==> config.mk <==
export PLATFORM = ihp-sg13g2
export DESIGN_NAME = cory_rrarb4
export DESIGN_NICKNAME = d
export VERILOG_FILES = /design/src/rtl/cory_rrarb4.sv
export SDC_FILE = /design/constraint.sdc
export NUM_CORES = 1
export LEC_CHECK = 0
export BUFFER_PORTS_ARGS = -buffer_cell sg13g2_buf_2
export CAP_MARGIN = 20
export CORE_MARGIN = 20
export CORE_UTILIZATION = 42
export CTS_CLUSTER_SIZE = 8
export DETAILED_ROUTE_END_ITERATION = 8
export PLACE_DENSITY = 0.75
export SETUP_SLACK_MARGIN = 0.5
export SYNTH_ARGS = -nofsm -noshare
export SYNTH_HDL_FRONTEND = slang
export SYNTH_SLANG_ARGS = --single-unit
==> constraint.sdc <==
create_clock -name clk -period 2.1 [get_ports clk]
set_clock_uncertainty 0.05 [all_clocks]
set_input_delay 0 -clock clk [delete_from_list [all_inputs] [get_ports clk]]
set_output_delay 0 -clock clk [all_outputs]
set_load 0.02 [all_outputs]
==> src/rtl/cory_rrarb4.sv <==
// 4-input round-robin merge for valid/ready streams with one registered output stage.
// Define CORY_RRARB_LOCK_EN to keep multi-beat packets from one source uninterleaved.
module cory_rrarb4 #(
    parameter int unsigned N  = 16,
    parameter logic [1:0]  P0 = 2'd0
) (
    input  logic         clk,
    input  logic         reset_n,
    input  logic         i_a0_v,
    input  logic [N-1:0] i_a0_d,
    input  logic         i_a0_l,
    output logic         o_a0_r,
    input  logic         i_a1_v,
    input  logic [N-1:0] i_a1_d,
    input  logic         i_a1_l,
    output logic         o_a1_r,
    input  logic         i_a2_v,
    input  logic [N-1:0] i_a2_d,
    input  logic         i_a2_l,
    output logic         o_a2_r,
    input  logic         i_a3_v,
    input  logic [N-1:0] i_a3_d,
    input  logic         i_a3_l,
    output logic         o_a3_r,
    output logic         o_z_v,
    output logic [N-1:0] o_z_d,
    output logic [1:0]   o_z_id,
    output logic         o_z_l,
    input  logic         i_z_r
);

    logic [3:0]   in_v;
    logic [3:0]   in_l;
    logic [N-1:0] in_d [4];
    logic [3:0]   gnt;
    logic [1:0]   ptr_q;
    logic [1:0]   win;
    logic [1:0]   idx;
    logic         any;
    logic         ld;
    logic [N-1:0] sel_d;
    logic         sel_l;

`ifdef CORY_RRARB_LOCK_EN
    logic         lock_q;
    logic [1:0]   lockid_q;
`endif

    assign in_v  = {i_a3_v, i_a2_v, i_a1_v, i_a0_v};
    assign in_l  = {i_a3_l, i_a2_l, i_a1_l, i_a0_l};
    assign in_d[0] = i_a0_d;
    assign in_d[1] = i_a1_d;
    assign in_d[2] = i_a2_d;
    assign in_d[3] = i_a3_d;

    // Output register is empty or being drained this cycle.
    assign ld = ~o_z_v | i_z_r;

    always_comb begin
        gnt = '0;
        win = ptr_q;
        idx = ptr_q;
        any = 1'b0;
        for (int i = 0; i < 4; i++) begin
            idx = ptr_q + 2'(i);
            if (!any && in_v[idx]) begin
                gnt[idx] = 1'b1;
                win      = idx;
                any      = 1'b1;
            end
        end
`ifdef CORY_RRARB_LOCK_EN
        // A packet in flight owns the output; everyone else waits even if it stalls.
        if (lock_q) begin
            gnt           = '0;
            gnt[lockid_q] = in_v[lockid_q];
            win           = lockid_q;
            any           = in_v[lockid_q];
        end
`endif
    end

    assign sel_d = in_d[win];
    assign sel_l = in_l[win];

    assign o_a0_r = reset_n & ld & gnt[0];
    assign o_a1_r = reset_n & ld & gnt[1];
    assign o_a2_r = reset_n & ld & gnt[2];
    assign o_a3_r = reset_n & ld & gnt[3];

    always_ff @(posedge clk or negedge reset_n) begin
        if (!reset_n) begin
            o_z_v    <= 1'b0;
            o_z_d    <= '0;
            o_z_id   <= 2'd0;
            o_z_l    <= 1'b0;
            ptr_q    <= P0;
`ifdef CORY_RRARB_LOCK_EN
            lock_q   <= 1'b0;
            lockid_q <= 2'd0;
`endif
        end else if (ld) begin
            o_z_v <= any;
            if (any) begin
                o_z_d  <= sel_d;
                o_z_id <= win;
                o_z_l  <= sel_l;
`ifdef CORY_RRARB_LOCK_EN
                lock_q   <= ~sel_l;
                lockid_q <= win;
                if (sel_l) begin
                    ptr_q <= win + 2'd1;
                end
`else
                ptr_q <= win + 2'd1;
`endif
            end
        end
    end

endmodule
# After elaboration in Yosys (flattened, before gate mapping)
# Cells that the tools add are included.
[totals]
out_inout_bits = 24
inputBits = 75
regBits = 22
[op_classes]
n_reduce_logical = 11
add_sub_neg = 4
bitwise = 11
n_mux = 32
n_lt_le_gt_ge = 10
[op_table]
columns = ["op", "count"]
rows = [
  ["16-bit binary-select mux with 2-bit select", 1],
  ["16-bit 2-to-1 mux", 2],
  ["4-bit 2-to-1 mux", 4],
  ["2-bit by 3-bit < comparator with 1-bit output (second input constant)", 5],
  ["1-bit 2-to-1 mux", 13],
  ["4-bit OR", 3],
  ["1-bit binary-select mux with 2-bit select", 5],
  ["1-bit demux with 2-bit select", 4],
  ["2-bit by 1-bit >= comparator with 1-bit output (second input constant)", 4],
  ["1-bit logical AND", 7],
  ["2-bit 2-to-1 mux", 3],
  ["1-bit bitwise AND", 5],
  ["2-bit by 1-bit adder with 2-bit output (second input constant)", 2],
  ["2-bit adder (second input constant)", 2],
  ["3-bit >= comparator (second input constant)", 1],
  ["1-bit zero test", 3],
  ["2-bit inverter with 3-bit output", 1],
  ["2-bit AND reduction", 1],
  ["1-bit inverter", 1],
  ["1-bit OR", 1],
]

# Logic depth before layout (Yosys ltp)
# Gate-level depths: netlist of the first run.
[depth]
ltp_word = 16
mapped_depth = 9
mapped_depth_nobuf = 6

# Worst setup path after synthesis of the first run
# Ideal clock, no wire load.
[synth_timing]
path_type = "register to register"
start = "register ptr_q[0]"
end = "register o_z_d[15]"
arrival_ps = 1023
n_path_buf = 2
setup_slack_ps = 909
t_required_ps = 1933
path_stages_with_launch = 9
path_cell_list = "dfrbpq_1 nor2b_1 nand2b_1 a221oi_1 nor2b_2 buf_8 buf_16 a22oi_1 nand2_1"
[synth_via]
elab_chain_len = 16
[synth_rtl]
columns = ["element", "line", "source"]
rows = [
  ["start, declared", "36", "logic [1:0] ptr_q;"],
  ["start signal, assigned", "115", "ptr_q <= win + 2'd1;"],
  ["branches (longest 16 deep; another with 2-bit by 1-bit adder with 2-bit output)", "n/a", ""],
  ["end signal, assigned", "105", "o_z_d <= sel_d;"],
  ["end, declared", "26", "output logic [N-1:0] o_z_d,"],
]
# Several ways; the timed one is not identified. The select of a mux whose other input is x is not followed.
# A chain may end at the register's enable or synchronous reset.

# Worst setup path in the final report of the first run
[layout_timing]
start = "register ptr_q[1]"
end = "register o_z_d[14]"
# Same word-level chain as after synthesis.

==> results.txt, run 1 <==
- Result of the run: finished clean
- Most common cell in the netlist: nand2_1
* Via count: 1590
* Metal2 wire length: 4240 microns
* GRT Max-Usage Layer: Metal2
- The critical path ends at o_z_d[14].
* Average footprint of a synthesized cell: 16.7 sq um
- The tree is rooted in a buf_4.
- The total overflow left after global routing is 0.
- Ratio of cells with drive above 1 in the final layout: about two fifths
- Critical path endpoint category: flop
* Worst hold path startpoint: i_a1_v
* Dpl hpwl: 6200 microns
- In this run the remaining antenna-violating nets after routing total 0.
* Final sum of negative setup slack: 0 ns
- 0 antenna diodes ended up in the layout.
- Largest driver fanout on the critical path: 8
- Entering global routing, the biggest net connects 9 pins.
- Data arrival time of the worst path: 1.54 ns
* Final layout net count: 365
- Sum of Metal4 wire segment lengths after detailed routing: between 90 and 100 microns
- The floorplan step defined a core boundary enclosing ~0.0065 sq mm.
- Post-cts sizing count: 0
- In the global route stage, Metal4 resource usage came out at 0%.
- Excluding fillers, the count of instances in the completed layout stands at 290.
- Predominant post-synthesis flop cell: dfrbpq_1
- Post-Synthesis Net Count: 245
- The die is around 120 microns wide.
* Routed length per placed instance: 25.6 microns
* GRT Util Overall: 6.72%
- The count of buffers added on input and output ports is around 100.
- Ratio of final minimum period to clock period: 72.0%
- The die covers 0.0149 sq mm.
- Initial core utilization: 43.6%
- At the end of routability-driven placement, the weighted congestion stood at 0.519.
* Max frequency: between 600 and 700 MHz
- In this run the power density over the cells is 473 mW/mm^2.
* Switching power share of the total: 29.6%
- Pre-Repair DR Iteration Count: 4
- Vias in the first global route: 1620
- The setup check on the worst reg-to-reg path leaves a slack of 0.59 ns.
- The critical path in this run is classified as flop to flop.
* Total CTS buffers: 5
* Final Total Pwr: 1.81 mW
* Metal2 usage: between 10% and 20%
- The final number of hold-violating endpoints is 0.
- The worst-case IR drop observed on VDD is between 2 and 3 mV.
* Number of register bits inferred by synthesis: 22
- Worst Hold Path Cells: 3
* # Taps: 0
- Worst reg2reg endpoint: o_z_d[14]
- 99 I/O pins were placed.
* Share of the yosys chip area belonging to registers: 37.9%
- Depth of the CTS H-tree: 2
* Number of maximum-capacitance constraint violations: 0
* Yosys warnings: 1
- Via density: between 5 and 6
- From synthesis to final layout, the design area changed by 34.4%.
- Counting every sink on the clock net gives 22.
* Clock latency on the worst-skew pair: 0.20 ns
- By area the synthesized netlist is led by dfrbpq_1, mux2_1, nand2_1.
* Library cell with the largest summed area after synthesis: dfrbpq_1
- In the global route stage, Metal3 resource usage came out at 9.88%.
- Measured against its own limit, the worst slew margin works out to 90.9%.
- The first global-routing pass estimated 10700 microns of wire.
- For the pin with the worst max-slew slack, the measured transition is approximately 0.23 ns.
* Worst setup path start: ptr_q[1]
* Proportion of power drawn by flip-flops and latches: 46.9%
- CTS Buffer Depth: 2
- Counting instances in the post-synthesis netlist gives the leading cell types as nand2_1, mux2_1, dfrbpq_1.
- Detailed routing placed a total of 3090 microns of wire on Metal3.
- Syn Std Cell Area: 0.00284 sq mm
- Setup repair after global routing missed its margin: no
* Share of power burned in combinational logic: 42.8%
* Crit Reg-Reg Startpoint: ptr_q[1]
- Counting distinct cell types in the post-synthesis netlist gives 24.
* Post-layout util: roughly three fifths
- Final routed DRC violation total: 0
- The analysis attributes to cell leakage a power of 190 nW.
- The worst setup path is launched from a flop.
- The clock network burns between 10% and 20% of the power.
* Number of setup violations in the final report: 0
- Initial detailed-routing violation count: between 70 and 80
- Number of max-fanout violations in the final report: 0
- Wires add up to 7420 microns.
- Measured in cells, the most critical reg-to-reg path has a length of 9.
- Class of the tightest hold or removal check: input port to flop
* Power Internal: 1.27 mW
- Post-synth top area share: between 30% and 40%
* Die boundary height: between 100 and 150 microns
* Placed Cells incl. Taps: 275
- The max-slew violation total from the final report came to 0.
- Cells after synthesis: 170
- Net Switching: 535 uW
- Clock period minus worst slack: ~1.5 ns
- Clock-pin slew was measured on the worst setup and hold paths at 0.05 ns.
* Initial antenna violation count: 0
- The floorplan has 21 rows.
- Clock tree from TritonCTS: done
- For the worst setup path, the data required time is between 2 and 2.5 ns.
## worst min-delay path by stage
stage / endpoint / slack [ns]
6_report: o_z_v / 0.02
4_1_cts: o_z_v / 0.01
2_1_floorplan: o_z_d[0] / 0.05
5_1_grt: o_z_d[12] / 0.03
3_5_place_dp: o_z_v / 0.14
3_3_place_gp: o_z_v / 0.14
## cells in the final DEF (no fill, tap or decap)
master	instances
mux2_1	35
inv_1	5
a21oi_1	5
xnor2_1	1
o21ai_1	8
nand2_1	37
dlygate4sd3_1	2
nor2b_2	1
nand3_1	2
and4_1	1
a21o_1	3
buf_2	101
nor2b_1	3
nand2_2	1
or2_1	4
buf_4	7
nor3_1	3
nand2b_1	5
a22oi_1	18
a221oi_1	1
dfrbpq_1	22
nor2_2	1
nor2_1	5
buf_1	19
## worst max-delay path, stage by stage (launching register included)
cell      delay, ns
dfrbpq_1       0.25
buf_1          0.18
nand2b_1       0.11
o21ai_1        0.05
a221oi_1       0.16
buf_2          0.13
nor2b_2        0.13
buf_1          0.17
a22oi_1        0.11
nand2_1        0.06
## logic make-up after synthesis
family	after synthesis	share of synthesized area, %
compound gates	35	12.9
xor+xnor	1	0.511
buf+inv	14	8.43
flops	22	37.9
mux	35	22.4
simple gates	63	17.9
## layer usage
layer,part of all wire [%],up-vias
Metal3,42,25
Metal2,57,709
Metal4,1.3,0
Metal5,0,-
Metal1,-,856
## state kept, by name, indices dropped and copies added (netlist names)
signal  count
o_z_d      16
o_z_id      2
o_z_l       1
o_z_v       1
ptr_q       2
## final cells by class
| cell class | count | area [sq um] |
|---|---|---|
| fill | 383 | 2700 |
| multi-input combinational | 134 | 1520 |
| timing repair buffer | 124 | 1120 |
| sequential | 22 | 1080 |
| clock buffer | 5 | 72.6 |
| inverter | 3 | 16.3 |
| clock inverter | 2 | 10.9 |
## power groups by stage
stage               Sequential (mW)  Clock [mW]  Combinational [mW]
floorplan                     0.930           0               0.483
global route                  0.863       0.209               0.839
global placement              0.851           0               0.741
finish                        0.847       0.187               0.773
detailed placement            0.855           0               0.755
CTS                           0.849       0.192               0.761
## metrics by stage
| stage | setup WS (ns) | area (sq um) | hold WS [ns] |
|---|---|---|---|
| after floorplan | 0.909 | 2840 | 0.0470 |
| after global placement | 0.528 | 3650 | 0.138 |
| after detailed placement | 0.468 | 3650 | 0.143 |
| after CTS | 0.501 | 3770 | 0.0137 |
| after global routing | 0.485 | 3820 | 0.0324 |
| final | 0.588 | 3820 | 0.0183 |
## what timing repair did
item / CTS / global route
setup buffers: 1 / 5
pin swaps: 1 / 1
hold buffers: 2 / 0
endpoints found under the hold margin: 2 / 0
endpoints found under the setup margin: 14 / 17
No activity file was read; power rests on OpenSTA's default activity.
==> run 2: changes to the inputs <==
==> constraint.sdc (replaced) <==
create_clock -name clk -period 1.5 [get_ports clk]
set_clock_uncertainty 0.05 [all_clocks]
set_input_delay 0 -clock clk [delete_from_list [all_inputs] [get_ports clk]]
set_output_delay 0 -clock clk [all_outputs]
set_load 0.02 [all_outputs]
==> run 2 against run 1 <==
Via count up 2.5%. Non-clock buffer count is 8 higher. Critical path depth is 3 lower. Register-to-register slack got worse by 0.30 ns. Hold slack worse by 0.0014 ns. Total power up 55%. Count of clock-buffer cells in the layout did not move. Sequential power grew 40%. Sequential cell count unchanged. Sequential share of layout area decreased by 1.8 points. First-iteration DRC count is 79% higher. Critical path type unchanged. Critical endpoint is now o_z_d[1]. Largest cell class unchanged. Highest routed layer unchanged.
==> results.txt, run 2 (same netlist as run 1, synthesis figures left out) <==
- Result of the run: finished clean
- The startpoint identified for the worst register-to-register timing path is ptr_q[1].
* I/O pin count: 99 (unchanged)
- Largest registers: o_z_d (16), o_z_id (2), ptr_q (2)
- The estimated wirelength of the detail-placed design was 6250 microns (+0.82%).
- Global-route wire length before repair: 11200 microns (+4.6%)
- The count of inserted tapcells is 0 (unchanged).
- Worst hold slack after final layout: 0.0169 ns (-0.00138 ns)
- CP Class: flop to flop
- The final cycle utilization of the critical path is 80.6% (+8.6 points).
* Clock-pin slew of the registers on the worst-case setup and hold paths: 0.04 ns (about the same)
- The post-layout net count came to 373 (+2.2%).
* Worst-case vdd ir drop: 10.8 mV (+310%)
- CTS Buffer Depth: 2 (unchanged)
- DIE AREA: 0.0149 sq mm (unchanged)
- Pre-Repair DR Iteration Count: 4 (unchanged)
* Vias in the first global route: 1683 (+3.9%)
- The starting density of the core was 43.6% (unchanged).
* R2r worst-path depth: 6 (-3)
* Worst Hold Path Cells: 3 (unchanged)
- LEAKAGE: 185 nW (-2.7%)
* CP Launch Type: flop
- Leading cell types in the layout, fill and taps excluded: buf_2, nand2_1, mux2_1
* Cell-by-cell listing of the critical path: buf_1, a221oi_1, nor2b_2, buf_8, a22oi_1, nand2_1
- The number of max-fanout violations in the final report was 0 (unchanged).
- The worst setup path is captured at a flop.
- The die height is 122 microns (unchanged).
- GRT Util Overall: 6.99% (+0.27 points)
* Via count: 1630 (+2.5%)
- Uppermost signal routing layer after detailed routing: Metal4
* Total wire length after detailed routing: 7710 microns (+3.9%)
- The count of unresolved DRC violations after routing came to 0 (unchanged).
* Routed length per placed instance: 25.9 microns (+1.1%)
- The routability-driven placement congestion ratio is 0.537 (+3.4%).
- Horizontal die dimension: 122 microns (unchanged)
- Setup slack of the critical path after layout: 0.291 ns (-0.297 ns)
- Number of maximum-capacitance constraint violations: 0 (unchanged)
- In this run the most critical hold path is launched from i_a3_v.
- The path with the worst hold slack has its endpoint at o_z_v.
* Initial antenna violation count: 0 (unchanged)
* CP max stage cell: a221oi_1
- The number of endpoints failing setup at the final stage is 0 (unchanged).
* Number of clock sinks: 22 (unchanged)
- The final total negative setup slack was 0 ns (unchanged).
* Metal2 wire length: 4710 microns (+11%)
- Final hold violations: 0 (unchanged)
* Depth of the CTS H-tree: 2 (unchanged)
* Power Internal: 1.99 mW (+57%)
- Power Density: 683 mW/mm^2 (+44%)
- The quantity of I/O buffers inserted on ports was 98 (unchanged).
* Data arrival time of the worst path: 1.23 ns (-0.31 ns)
- Class of the tightest hold or removal check: input port to flop
- Total CTS buffers: 5 (unchanged)
- The remaining global-route overflow is 0 (unchanged).
- The minimum period implied by the final worst setup slack came to 1.21 ns (-0.303 ns).
* Clock latency on the worst-skew pair: 0.19 ns (about the same)
- Standard-cell row count: 21 (unchanged)
- More flip-flops sit in one register than any other, and that register is o_z_d.
* Reg-to-reg setup timing slack: 0.29 ns (-0.30 ns)
- Clock tree from TritonCTS: done
- The largest stage delay on the critical path came to 0.24 ns (about the same).
* Sum of Metal4 wire segment lengths after detailed routing: 117 microns (+18%)
- The share of total power in sequential cells is 42.4% (-4.5 points).
- Ratio of cells with drive above 1 in the final layout: 41.9% (+3.7 points)
* DR WL Metal3: 2890 microns (-6.5%)
- Maximum number of pins on one net before global-route repair: 9 (unchanged)
* Share of power burned in combinational logic: 48.6% (+5.8 points)
- Portion of total power attributed to the clock network: 9.0% (-1.4 points)
- Max frequency: 827 MHz (+25%)
* Fill cell count: 339 (-11%)
- Largest driver fanout on the critical path: 8 (unchanged)
- The worst slew margin relative to its limit is 90.8% (-0.10 points).
* Initial detailed-routing violation count: 138 (+79%)
- The net switching power was 803 uW (+50%).
- Data required time of the critical path: 1.52 ns (-0.60 ns)
- The transition at the pin with the smallest max-transition slack is 0.231 ns (+0.00262 ns).
* Leading cell type in the layout, fill and taps excluded: buf_2
- Worst reg2reg endpoint: o_z_d[1]
- Area overhead of the layout relative to synthesis: 44.1%
- The number of vias per cell was 5.47 (-0.24%).
- The minimum setup slack after placement was 0.212 ns (-0.256 ns).
- The proportion of total power due to net switching is 28.7% (-0.89 points).
- The number of flip-flops under the largest register name was 16 (unchanged).
- The number of antenna cells inserted is 0 (unchanged).
- The tree is rooted in a buf_4.
- Setup repair after global routing could not meet its margin everywhere.
* Pins over their slew limit: 0 (unchanged)
- Antenna-violating nets left: 0 (unchanged)
- The placeable core area was 0.00652 sq mm (unchanged).
-- run 2: cell type report --
| class | count | area (sq um) | area share (%) |
|---|---|---|---|
| Clock inverter | 2 | 10.9 | 0.266 |
| Timing Repair Buffer | 132 | 1380 | 33.6 |
| Clock buffer | 5 | 72.6 | 1.77 |
| Sequential cell | 22 | 1080 | 26.4 |
| Inverter | 3 | 16.3 | 0.399 |
| Multi-Input combinational cell | 134 | 1540 | 37.5 |
-- run 2: how the worst max path moves through the flow --
| stage | start | depth (start not counted) | end | slack (ns) |
|---|---|---|---|---|
| finish | ptr_q[1] | 6 | o_z_d[1] | 0.29 |
| global route | ptr_q[1] | 10 | o_z_d[12] | 0.19 |
| CTS | ptr_q[0] | 10 | o_z_d[12] | 0.35 |
| detailed placement | ptr_q[0] | 7 | o_z_d[14] | 0.21 |
| global placement | ptr_q[0] | 8 | o_z_d[10] | 0.25 |
| floorplan | ptr_q[0] | 8 | o_z_d[15] | 0.36 |
-- run 2: worst max-delay path, delay by kind of cell (launching register included) --
| family | cells | cell delay, ns |
|---|---|---|
| AOI/OAI and AO/OA | 2 | 0.32 |
| DFF | 1 | 0.21 |
| and+or+nand+nor | 2 | 0.28 |
| buffers and inverters | 2 | 0.24 |
-- run 2: through the flow --
step                      power, mW  utilization (%)  instance area, sq um  cells
after CTS                      2.74             61.8                  4030    296
final                          2.80             62.9                  4100    298
after global routing           2.94             62.9                  4100    298
after global placement         2.27             56.5                  3680    278
after detailed placement       2.28             56.5                  3680    278
after floorplan                2.00                -                  2860    170
-- run 2: power groups by stage --
| stage | combinational (mW) | sequential [mW] | clock (mW) |
|---|---|---|---|
| global placement | 1.06 | 1.20 | 0 |
| CTS | 1.29 | 1.19 | 0.261 |
| global route | 1.45 | 1.20 | 0.283 |
| floorplan | 0.696 | 1.31 | 0 |
| detailed placement | 1.08 | 1.20 | 0 |
| finish | 1.36 | 1.19 | 0.252 |
-- run 2: per-layer routing --
layer	GRT usage, %	vias up
Metal1	-	880
Metal2	19.4	724
Metal3	9.73	26
Metal4	0	0
Metal5	0	-
-- run 2: repair_timing --
item                       in CTS  in global routing
setup buffers                  10                  2
hold buffers                    1                  0
setup endpoints to repair      21                 25
resized for setup              24                  6
pin swaps                      25                  9
hold endpoints to repair        2                  0
==> run 3: changes to the inputs <==
--- a/config.mk
+++ b/config.mk
@@ -5,13 +5,14 @@
 export SDC_FILE = /design/constraint.sdc
 export NUM_CORES = 1
 export LEC_CHECK = 0
+export ABC_AREA = 1
 export BUFFER_PORTS_ARGS = -buffer_cell sg13g2_buf_2
 export CAP_MARGIN = 20
 export CORE_MARGIN = 20
 export CORE_UTILIZATION = 42
 export CTS_CLUSTER_SIZE = 8
 export DETAILED_ROUTE_END_ITERATION = 8
-export PLACE_DENSITY = 0.75
+export PLACE_DENSITY = 0.71
 export SETUP_SLACK_MARGIN = 0.5
 export SYNTH_ARGS = -nofsm -noshare
 export SYNTH_HDL_FRONTEND = slang
==> constraint.sdc (replaced) <==
create_clock -name clk -period 1.15 [get_ports clk]
set_clock_uncertainty 0.05 [all_clocks]
set_input_delay 0 -clock clk [delete_from_list [all_inputs] [get_ports clk]]
set_output_delay 0 -clock clk [all_outputs]
set_load 0.02 [all_outputs]
==> run 3 against run 2 <==
Register-to-register slack got worse by 0.71 ns. Final cell count rose by 48%. Via count rose by 41%. Non-clock buffer count rose by 30. Global-route usage rose by 0.89 points. First-iteration DRC count fell by 13%. Cell area rose by 29%. Hold slack got worse by 0.0017 ns. Fmax fell by 23%. Critical path depth rose by 7. Sequential share of layout area fell by 6.0 points. Routed wire length rose by 31%. The flow now finishes with violations (negative setup slack).
==> results.txt, run 3 <==
* R2r worst-path depth: 13 (+7)
- The final total negative setup slack is -9.18 ns (-9.18 ns).
- The placeable core area is 0.00797 sq mm (+22%).
* Dominant delay contributor by cell family on the critical path: simple AND/OR/NAND/NOR gates
* Diode count: 0 (unchanged)
- The gate count after technology mapping came to 287 (+69%).
- The number of storage elements in the synthesis netlist came to 22 (unchanged).
* Data arrival time of the worst path: 1.59 ns (+0.36 ns)
- Root buffer cell: buf_4
- In the synthesized netlist, the cells that appear most often are nand3_1, nand2_1, nand2b_1.
- The path class of the tightest hold or removal check is input port to asynchronous set/reset pin.
* Max frequency: 639 MHz (-23%)
* Leading cell types in the layout, fill and taps excluded: buf_2, nand3_1, nand2_1
* Syn Std Cell Area: 0.00356 sq mm (+25%)
* Critical path endpoint category: flop
- Dpl hpwl: 8120 microns (+30%)
- Non-filler cells in the finished layout: 440 (+48%)
- Depth of the CTS H-tree: 2 (unchanged)
- Standard-cell row count: 23 (+9.5%)
* Global-route wire length before repair: 15500 microns (+38%)
- I/O pin count: 99 (unchanged)
- Result of the run: complete, but fails checks
* CP Class: flop to flop
* Reg-to-reg setup timing slack: -0.41 ns (-0.71 ns)
* Number of max-fanout violations in the final report: 0 (unchanged)
* Total CTS buffers: 5 (unchanged)
- GRT Util Overall: 7.88% (+0.89 points)
* Crit path top cell by count: nand3_1
- Area of the multi-input gates: 0.00211 sq mm (+37%)
* Via count: 2291 (+41%)
- Cell-by-cell listing of the critical path: buf_8, xor2_1, nand2_1, nand2_2, nor2_2, nand3_1, nand3_1, nand2_2, buf_8, buf_8, nand2b_1, nand3_1, nand3_1
- Ratio of final minimum period to clock period: 136% (+55 points)
* Antenna-violating nets left: 0 (unchanged)
- The clock transition at the register clock pins on the worst setup and hold paths after CTS was 0.04 ns (about the same).
- CTS Buffer Depth: 2 (unchanged)
- The count of unresolved DRC violations after routing was 0 (unchanged).
* Setup repair after global routing missed its margin: yes
- The fraction of the core area covered by cells at the end of the flow was 66.5% (+3.6 points).
- The total length of routed wires is 10100 microns (+31%).
- Slew margin rel.: 87.4% (-3.4 points)
- Routed length per placed instance: 22.9 microns (-11%)
* Pre-Repair DR Iteration Count: 5 (+1)
- CP max stage cell: dfrbpq_2
* Post-synth cell types: 25 (+4.2%)
* Data required time of the critical path: 1.17 ns (-0.35 ns)
- Worst hold slack after final layout: 0.0152 ns (-0.00173 ns)
- Yosys attributes the largest share of cell area to dfrbpq_1, nand3_1, nand2_1.
- Sequential cell area: 0.00108 sq mm (unchanged)
- Area overhead of the layout relative to synthesis: 48.8%
- Share of the yosys chip area belonging to registers: 30.3% (-7.7 points)
* Vias in the first global route: 2393 (+42%)
- The number of vias per cell is 5.21 (-4.8%).
- The largest stage delay on the critical path came to 0.24 ns (about the same).
* Critical path buffer and inverter count: 3 (+1)
* Worst reg2reg endpoint: o_z_d[6]
* Violations in the final reports: negative setup slack
* Yosys warnings: 1 (unchanged)
- The worst register-to-register path begins at ptr_q[0].
* Post-Synthesis Net Count: 362 (+48%)
- Clock tree from TritonCTS: done
- Maximum number of pins on one net before global-route repair: 9 (unchanged)
- The number of fill cells in the layout is 441 (+30%).
- Largest registers: o_z_d (16), o_z_id (2), ptr_q (2)
* Predominant post-synthesis flop cell: dfrbpq_1
- The final number of hold-violating endpoints was 0 (unchanged).
* Initial detailed-routing violation count: 120 (-13%)
- # Taps: 0 (unchanged)
* DIE AREA: 0.0174 sq mm (+17%)
- The worst path setup slack after routing came to -0.415 ns (-0.706 ns).
* Initial antenna violation count: 0 (unchanged)
- The max-slew violation total from the final report came to 0 (unchanged).
- Clock period minus worst slack: 1.56 ns (+0.356 ns)
- The die width is 132 microns (+8.0%).
- Final layout net count: 514 (+38%)
- CP Launch Type: flop
- Post-synth top area share: 30.3% (-7.7 points)
- Number of clock sinks: 22 (unchanged)
* Worst-margin pin slew: 0.316 ns (+0.0845 ns)
* Leading cell type in the layout, fill and taps excluded: buf_2
- The die height came to 132 microns (+8.0%).
- Flip-flop count of the largest register, all copies and words added: 16 (unchanged)
* Number of setup violations in the final report: 26 (+26)
- Final global-route overflow total: 0 (unchanged)
- In the post-synthesis netlist, the cell with the most instances is nand3_1.
* Most flops, register: o_z_d
* Number of port buffers: 98 (unchanged)
- Average footprint of a synthesized cell: 12.4 sq um (-26%)
- The insertion delay to the later sink of the worst-skew pair came to 0.18 ns (about the same).
* Final GP Congestion: 0.588 (+9.6%)
* Placed Cells incl. Taps: 419 (+51%)
* Largest driver fanout on the critical path: 6 (-2)
- Library cell with the largest summed area after synthesis: dfrbpq_1
- The count of max-cap constraint violations came to 0 (unchanged).
* Ratio of cells with drive above 1 in the final layout: 42.5% (+0.55 points)
- Initial core utilization: 44.7% (+1.1 points)
[run 3: changes by cell type after synthesis, moves of 6 or more]
cell,delta
nand3_1,+80
mux2_1,-35
nand2b_1,+30
inv_1,+23
a22oi_1,-17
nand2b_2,+17
nand2_1,+10
nand2_2,+6
[run 3: worst max path at each step]
stage / from / to / slack, ns / cells after the start
final: ptr_q[0] / o_z_d[6] / -0.41 / 13
after global routing: ptr_q[0] / o_z_l / -0.54 / 13
after CTS: ptr_q[0] / o_z_d[6] / -0.38 / 13
after detailed placement: ptr_q[0] / o_z_d[10] / -0.43 / 14
after global placement: ptr_q[1] / o_z_d[6] / -0.34 / 12
after floorplan: ptr_q[0] / o_z_d[0] / -0.32 / 14
[run 3: layout make-up]
type,instances,share of cell area (%)
multi-input combinational,220,39.8
timing repair buffer,162,34.9
sequential,22,20.4
inverter,28,3.18
clock buffer,6,1.51
clock inverter,2,0.205
[run 3: repair_timing]
item	CTS	global route
setup buffers	9	3
pin swaps	13	6
resized for setup	42	8
setup endpoints to repair	26	26
hold endpoints to repair	1	0
hold buffers	1	0
[run 3: cells by family after synthesis]
logic type / synth area share [%]
flip-flops: 30.3
AO/OA/AOI/OAI: 4.63
buffers and inverters: 12.5
XOR/XNOR: 0.815
AND/OR/NAND/NOR: 51.8
[run 3: routing by layer]
metal | global-route usage [%] | vias to the layer above | wire length, microns
Metal1 | - | 1249 | -
Metal2 | 21.2 | 1007 | 5820
Metal3 | 11.5 | 35 | 4070
Metal4 | 0 | 0 | 207
Metal5 | 0 | - | 0
[run 3: worst register-to-register path, stage by stage (launching register included)]
cell	delay [ns]
dfrbpq_2	0.24
buf_8	0.10
xor2_1	0.12
nand2_1	0.07
nand2_2	0.05
nor2_2	0.08
nand3_1	0.14
nand3_1	0.13
nand2_2	0.11
buf_8	0.11
buf_8	0.08
nand2b_1	0.04
nand3_1	0.10
nand3_1	0.05
[run 3: stage by stage]
step / instance area [sq um] / worst slack [ns]
floorplan: 3630 / -0.320
global placement: 4690 / -0.340
detailed placement: 4690 / -0.428
CTS: 5210 / -0.376
global route: 5300 / -0.537
finish: 5300 / -0.415
Power of run 3 is not shown: default switching activity piles up to over one toggle a cycle in this logic, so the estimate is an artifact.
